$ cat config.mk
export PLATFORM = ihp-sg13g2
export DESIGN_NAME = param_sync_fifo_flat
export DESIGN_NICKNAME = d
export VERILOG_FILES = /design/src/rtl/param_sync_fifo_if.sv /design/src/rtl/param_sync_fifo.sv /design/src/flat_wrapper.sv
export SDC_FILE = /design/constraint.sdc
export NUM_CORES = 1
export LEC_CHECK = 0
export ABC_CLOCK_PERIOD_IN_PS = 1600
export BUFFER_PORTS_ARGS = -buffer_cell sg13g2_buf_4
export CORE_UTILIZATION = 55
export DETAILED_ROUTE_END_ITERATION = 8
export GPL_TIMING_DRIVEN = 1
export PLACE_DENSITY_LB_ADDON = 0.08
export SKIP_CTS_REPAIR_TIMING = 1
export SLEW_MARGIN = 20
export SYNTH_ARGS = -nofsm -noshare
export SYNTH_HDL_FRONTEND = slang
export SYNTH_SLANG_ARGS = --single-unit
export TNS_END_PERCENT = 20
$ cat constraint.sdc
create_clock -name clk -period 1.6 [get_ports clk]
set_clock_uncertainty 0.15 [all_clocks]
set_input_delay 0.24 -clock clk [delete_from_list [all_inputs] [get_ports clk]]
set_output_delay 0.24 -clock clk [all_outputs]
set_load 0.05 [all_outputs]
$ cat src/rtl/param_sync_fifo_if.sv
// Handshake and status bundle for param_sync_fifo. The FIFO sits on the slave
// modport; the producer/consumer logic driving it uses the master modport.
interface param_sync_fifo_if #(
  parameter int DATA_W = 8,
  parameter int DEPTH  = 16
);
  localparam int CNT_W = $clog2(DEPTH) + 1;

  logic              ena;
  logic              flush;
  logic              clr_err;
  logic              wr_en;
  logic [DATA_W-1:0] wr_data;
  logic              rd_en;
  logic [DATA_W-1:0] rd_data;
  logic              rd_valid;
  logic [CNT_W-1:0]  count;
  logic              full;
  logic              empty;
  logic              almost_full;
  logic              almost_empty;
  logic              overflow;
  logic              underflow;

  modport master (
    output ena, flush, clr_err, wr_en, wr_data, rd_en,
    input  rd_data, rd_valid, count, full, empty, almost_full, almost_empty,
           overflow, underflow
  );

  modport slave (
    input  ena, flush, clr_err, wr_en, wr_data, rd_en,
    output rd_data, rd_valid, count, full, empty, almost_full, almost_empty,
           overflow, underflow
  );
endinterface

$ cat src/rtl/param_sync_fifo.sv
// Single-clock FIFO with registered read port, occupancy count, threshold
// flags and sticky overflow/underflow. DEPTH must be a power of two (2..256).
module param_sync_fifo #(
  parameter int DATA_W   = 8,
  parameter int DEPTH    = 16,
  parameter int AF_LEVEL = DEPTH - 2,
  parameter int AE_LEVEL = 2
) (
  input  logic             clk,
  input  logic             rst_n,
  param_sync_fifo_if.slave bus
);
  localparam int PTR_W = $clog2(DEPTH);
  localparam int CNT_W = PTR_W + 1;
  localparam logic [CNT_W-1:0] FULL_CNT = CNT_W'(DEPTH);
  localparam logic [CNT_W-1:0] AF_CNT   = CNT_W'(AF_LEVEL);
  localparam logic [CNT_W-1:0] AE_CNT   = CNT_W'(AE_LEVEL);

  logic [DATA_W-1:0] mem_q [DEPTH];
  logic [PTR_W-1:0]  wr_ptr_q, wr_ptr_d;
  logic [PTR_W-1:0]  rd_ptr_q, rd_ptr_d;
  logic [CNT_W-1:0]  count_q, count_d;
  logic [DATA_W-1:0] rd_data_q, rd_data_d;
  logic              rd_valid_q, rd_valid_d;
  logic              overflow_q, overflow_d;
  logic              underflow_q, underflow_d;
  logic              live, wr_acc, rd_acc, wr_rej, rd_rej, err_clr;

  always_comb begin
    live    = bus.ena & ~bus.flush;
    rd_acc  = live & bus.rd_en & (count_q != '0);
    // A full FIFO still takes a write when a read frees a slot on the same edge.
    wr_acc  = live & bus.wr_en & ((count_q != FULL_CNT) | rd_acc);
    wr_rej  = live & bus.wr_en & ~wr_acc;
    rd_rej  = live & bus.rd_en & ~rd_acc;
    err_clr = live & bus.clr_err;

    wr_ptr_d   = wr_ptr_q;
    rd_ptr_d   = rd_ptr_q;
    count_d    = count_q;
    rd_data_d  = rd_data_q;
    rd_valid_d = rd_acc;

    if (bus.ena && bus.flush) begin
      wr_ptr_d = '0;
      rd_ptr_d = '0;
      count_d  = '0;
    end else begin
      if (wr_acc) wr_ptr_d = wr_ptr_q + PTR_W'(1);
      if (rd_acc) begin
        rd_ptr_d  = rd_ptr_q + PTR_W'(1);
        rd_data_d = mem_q[rd_ptr_q];
      end
      case ({wr_acc, rd_acc})
        2'b10:   count_d = count_q + CNT_W'(1);
        2'b01:   count_d = count_q - CNT_W'(1);
        default: count_d = count_q;
      endcase
    end

    // A new error on the clearing cycle wins, so nothing is silently lost.
    overflow_d  = (overflow_q  & ~err_clr) | wr_rej;
    underflow_d = (underflow_q & ~err_clr) | rd_rej;
  end

  always_ff @(posedge clk or negedge rst_n) begin
    if (!rst_n) begin
      wr_ptr_q    <= '0;
      rd_ptr_q    <= '0;
      count_q     <= '0;
      rd_data_q   <= '0;
      rd_valid_q  <= 1'b0;
      overflow_q  <= 1'b0;
      underflow_q <= 1'b0;
    end else begin
      wr_ptr_q    <= wr_ptr_d;
      rd_ptr_q    <= rd_ptr_d;
      count_q     <= count_d;
      rd_data_q   <= rd_data_d;
      rd_valid_q  <= rd_valid_d;
      overflow_q  <= overflow_d;
      underflow_q <= underflow_d;
    end
  end

  always_ff @(posedge clk) begin
    if (wr_acc) mem_q[wr_ptr_q] <= bus.wr_data;
  end

  assign bus.rd_data      = rd_data_q;
  assign bus.rd_valid     = rd_valid_q;
  assign bus.count        = count_q;
  assign bus.full         = (count_q == FULL_CNT);
  assign bus.empty        = (count_q == '0);
  assign bus.almost_full  = (count_q >= AF_CNT);
  assign bus.almost_empty = (count_q <= AE_CNT);
  assign bus.overflow     = overflow_q;
  assign bus.underflow    = underflow_q;
endmodule
$ cat src/flat_wrapper.sv
// flat-port wrapper written by rule: the top's interface ports become plain ports
module param_sync_fifo_flat 
#(
  parameter int DATA_W   = 8,
  parameter int DEPTH    = 16,
  parameter int AF_LEVEL = DEPTH - 2,
  parameter int AE_LEVEL = 2
)
  (clk, rst_n, bus_ena, bus_flush, bus_clr_err, bus_wr_en, bus_wr_data, bus_rd_en, bus_rd_data, bus_rd_valid, bus_count, bus_full, bus_empty, bus_almost_full, bus_almost_empty, bus_overflow, bus_underflow);
  param_sync_fifo_if #(.DATA_W(DATA_W), .DEPTH(DEPTH)) bus_i ();
  input  logic clk;
  input  logic rst_n;
  input wire logic [$bits(bus_i.ena)-1:0] bus_ena;
  input wire logic [$bits(bus_i.flush)-1:0] bus_flush;
  input wire logic [$bits(bus_i.clr_err)-1:0] bus_clr_err;
  input wire logic [$bits(bus_i.wr_en)-1:0] bus_wr_en;
  input wire logic [$bits(bus_i.wr_data)-1:0] bus_wr_data;
  input wire logic [$bits(bus_i.rd_en)-1:0] bus_rd_en;
  output wire logic [$bits(bus_i.rd_data)-1:0] bus_rd_data;
  output wire logic [$bits(bus_i.rd_valid)-1:0] bus_rd_valid;
  output wire logic [$bits(bus_i.count)-1:0] bus_count;
  output wire logic [$bits(bus_i.full)-1:0] bus_full;
  output wire logic [$bits(bus_i.empty)-1:0] bus_empty;
  output wire logic [$bits(bus_i.almost_full)-1:0] bus_almost_full;
  output wire logic [$bits(bus_i.almost_empty)-1:0] bus_almost_empty;
  output wire logic [$bits(bus_i.overflow)-1:0] bus_overflow;
  output wire logic [$bits(bus_i.underflow)-1:0] bus_underflow;
  assign bus_i.ena = bus_ena;
  assign bus_i.flush = bus_flush;
  assign bus_i.clr_err = bus_clr_err;
  assign bus_i.wr_en = bus_wr_en;
  assign bus_i.wr_data = bus_wr_data;
  assign bus_i.rd_en = bus_rd_en;
  assign bus_rd_data = bus_i.rd_data;
  assign bus_rd_valid = bus_i.rd_valid;
  assign bus_count = bus_i.count;
  assign bus_full = bus_i.full;
  assign bus_empty = bus_i.empty;
  assign bus_almost_full = bus_i.almost_full;
  assign bus_almost_empty = bus_i.almost_empty;
  assign bus_overflow = bus_i.overflow;
  assign bus_underflow = bus_i.underflow;
  param_sync_fifo #(.DATA_W(DATA_W), .DEPTH(DEPTH), .AF_LEVEL(AF_LEVEL), .AE_LEVEL(AE_LEVEL)) u_core (.clk(clk), .rst_n(rst_n), .bus(bus_i));
endmodule
==> impl_metrics.py <==
metrics = {
    "run_status": {
        "status": "finished, violations left",
        "failed_checks": "fanout limit",
    },
    "timing": {
        "max_freq_mhz": 629,
        "rsz0062_at_grt": "yes",
        "setup_tns_ps": 0,
        "fanout_violations": 1,
        "hold_viol_final": 0,
        "min_period_ps": 1590,
        "period_share_pct": 99.3,
        "tightest_slew_ps": 356,
        "finalSetupViolCount": 0,
        "slew_viol_final": 0,
        "fin_ws_ps": 10.5,
        "slew_headroom_pct": 85.8,
    },
    "flow_run": {
        "maxCapViolCount": 0,
    },
    "setup_path": {
        "crit_path_start_kind": "primary input",
        "cp_data_required_time_ps": 1700,
        "arrival_ps": 1690,
        "critPathMostFrequentCell": "dlygate4sd3_1",
        "critical_path_class": "in2reg",
        "slowest_delay_ps": 430,
        "worstPathMaxFanout": 5,
        "crit_chain": "dlygate4sd3_1 -> buf_4 -> nand3b_1 -> dlygate4sd3_1 -> o21ai_1 -> dlygate4sd3_1",
        "crit_slowest_cell": "dlygate4sd3_1",
        "r2r.worst_path.cells": 7,
        "crit_path_end_kind": "flop",
    },
    "finish": {
        "final_util_pct": 70.3,
        "seqCellArea_um2": 7450,
        "final_cell_mix": "152 x dfrbpq_1, 134 x mux2_1, 128 x tiehi, 42 x buf_1, 40 x mux4_1",
        "multiInputGateArea_um2": 5050,
        "fill_cells": 961,
        "n_antenna_cell": 0,
        "mostFrequentLayoutCell": "dfrbpq_1",
        "fin_nets": 754,
        "syn2layout_area_growth_pct": 24.3,
        "fin_cells": 745,
        "drive_above_1_share_pct": 18.3,
    },
    "worst_hold_path": {
        "holdCritPathClass": "in2reg",
        "min_path_cells": 4,
    },
    "grt": {
        "busiest_layer": "Metal2",
        "use_metal2_pct": 20.9,
        "grt_pass1_wl_mm": 34.6,
        "gr-usage-metal3_pct": 14.3,
        "antenna_found_initial": 0,
        "first_global_vias": 4809,
        "grt_overflow": 0,
        "grt_max_degree": 17,
        "grt.total_usage_pct": 8.65,
        "grtUsagemetal4_pct": 0.0991,
    },
    "synthesis": {
        "ys_seq_area_share_pct": 56.5,
        "synthesis.area_um2": 13200,
        "synth.yosys.warnings": 1,
        "ys_types": 32,
        "synthCells": 492,
        "ys_ff_latch": 152,
        "syn_avg_cell_area_um2": 26.8,
    },
    "power_and_ir_drop": {
        "ir_worst_vdd_mv": 5.35,
        "p_leak_nw": 564,
        "power_density_nw_per_um2": 735,
        "total_power_mw": 12.0,
    },
    "route": {
        "wl_metal3_mm": 10.2,
        "wire_per_inst_um": 30.3,
        "metal4_wirelength_um": 549,
        "viasPerCell": 5.94,
        "drc": 0,
        "drt.antenna.violating_nets": 0,
        "wl_mm": 22.6,
        "first_pass_iters": 4,
        "vias": 4428,
        "wl_metal2_mm": 11.9,
        "first_iter_violations": 164,
    },
    "die": {
        "fp.dieW_um": 190,
        "die_h_um": 190,
        "core_um2": 23300,
        "initial_core_util_pct": 56.6,
        "floorplan.die_area_um2": 36000,
        "ioPinCount": 35,
        "taps": 0,
        "rows": 40,
    },
    "place": {
        "place_congestion": 0.451,
        "portBuffers": 34,
        "dp.final_hpwl_mm": 16.0,
        "dp_slack_ps": 1.85,
        "dp_cells": 669,
    },
    "clock_tree": {
        "insertion_delay_ps": 370,
        "clock_path_buffers": 3,
        "path_clk_slew_ps": 30,
        "cts_buffers": 49,
        "clock-sinks": 152,
        "cts_root_buf": "buf_8",
        "htree_levels": 5,
        "cts_tree": "built",
    },
}
worst max-delay path, delay by kind of cell:
kind | cells | cell delay, ps
AOI/OAI and AO/OA | 1 | 80
and+or+nand+nor | 1 | 120
buffers and inverters | 4 | 1250
registers in the layout, indices dropped and copies added, names as in the netlist:
| signal | flops |
|---|---|
| u_core.bus.count | 5 |
| u_core.rd_ptr_q | 4 |
| u_core.bus.overflow | 1 |
| u_core.mem_q | 128 |
| u_core.bus.rd_data | 8 |
| u_core.bus.underflow | 1 |
| u_core.wr_ptr_q | 4 |
| u_core.bus.rd_valid | 1 |
layout make-up:
type                       count  area share [%]
clock buffer                  49            9.18
clock inverter                 8           0.266
inverter                       8           0.266
multi-input combinational    278            30.8
sequential                   152            45.4
tie                          128            5.67
timing repair buffer         122            8.38
synthesized netlist by cell type:
master | instances | area, um^2
nor2b_1 | 4 | 36.3
nor2_1 | 16 | 116
inv_1 | 8 | 43.5
dfrbpq_1 | 152 | 7450
and3_1 | 1 | 12.7
buf_2 | 11 | 99.8
nand2b_1 | 4 | 36.3
o21ai_1 | 8 | 72.6
xnor2_1 | 3 | 43.5
nor4_2 | 1 | 21.8
a21oi_1 | 7 | 63.5
mux2_1 | 134 | 2430
buf_4 | 4 | 58.1
nand2_1 | 17 | 123
nor2b_2 | 3 | 38.1
nor3_1 | 1 | 9.07
a22oi_1 | 3 | 32.5
buf_1 | 25 | 181
or2_1 | 1 | 9.07
xor2_1 | 3 | 43.5
mux2_2 | 7 | 140
and2_1 | 4 | 36.3
a21oi_2 | 1 | 14.5
nand3_1 | 9 | 81.6
or3_1 | 1 | 12.7
buf_8 | 13 | 307
nand4_1 | 1 | 10.9
nand3b_1 | 2 | 25.4
a21o_1 | 3 | 38.1
nor3_2 | 4 | 65.3
mux4_1 | 40 | 1520
tiehi | 1 | 7.26
final timing paths:
check	slack, ps	startpoint	endpoint
min reg2reg	140	u_core.bus.overflow$_DFF_PN0_	u_core.bus.overflow$_DFF_PN0_
max in group asynchronous	660	rst_n	u_core.bus.rd_valid$_DFF_PN0_
min	20	bus_ena	u_core.bus.overflow$_DFF_PN0_
max	10	bus_rd_en	u_core.bus.underflow$_DFF_PN0_
min in group asynchronous	320	rst_n	u_core.bus.overflow$_DFF_PN0_
max reg2reg	130	u_core.bus.count[0]$_DFFE_PN0P_	u_core.mem_q[13][4]$_DFFE_PP_
metrics by stage:
step | hold WS (ps) | cell area, um^2
2_1_floorplan | 149 | 14100
3_3_place_gp | 135 | 14600
4_1_cts | -89.1 | 16100
6_report | 16.8 | 16400
3_5_place_dp | 135 | 14600
5_1_grt | 7.06 | 16400
where the power goes:
group / total (mW) / internal [mW] / switching (mW)
combinational: 1.78 / 0.894 / 0.891
clock: 4.29 / 2.98 / 1.32
sequential: 5.96 / 5.77 / 0.186
total: 12.0 / 9.64 / 2.39
per-layer routing:
metal	vias to the layer above	share of wire, %
Metal2	2058	53
Metal4	0	2.4
Metal1	2310	-
Metal5	-	0
Metal3	60	45
cells by family (layout without fill, tap and decap cells):
kind of cell | after synthesis | count (layout) | share of synthesized area [%]
compound gates | 22 | 22 | 1.68
xor+xnor | 6 | 6 | 0.661
buf+inv | 61 | 187 | 5.23
flops | 152 | 152 | 56.5
mux | 181 | 181 | 31.1
other cells | 1 | 128 | 0.0551
simple gates | 69 | 69 | 4.82
Power figures use the tool's default switching activity.
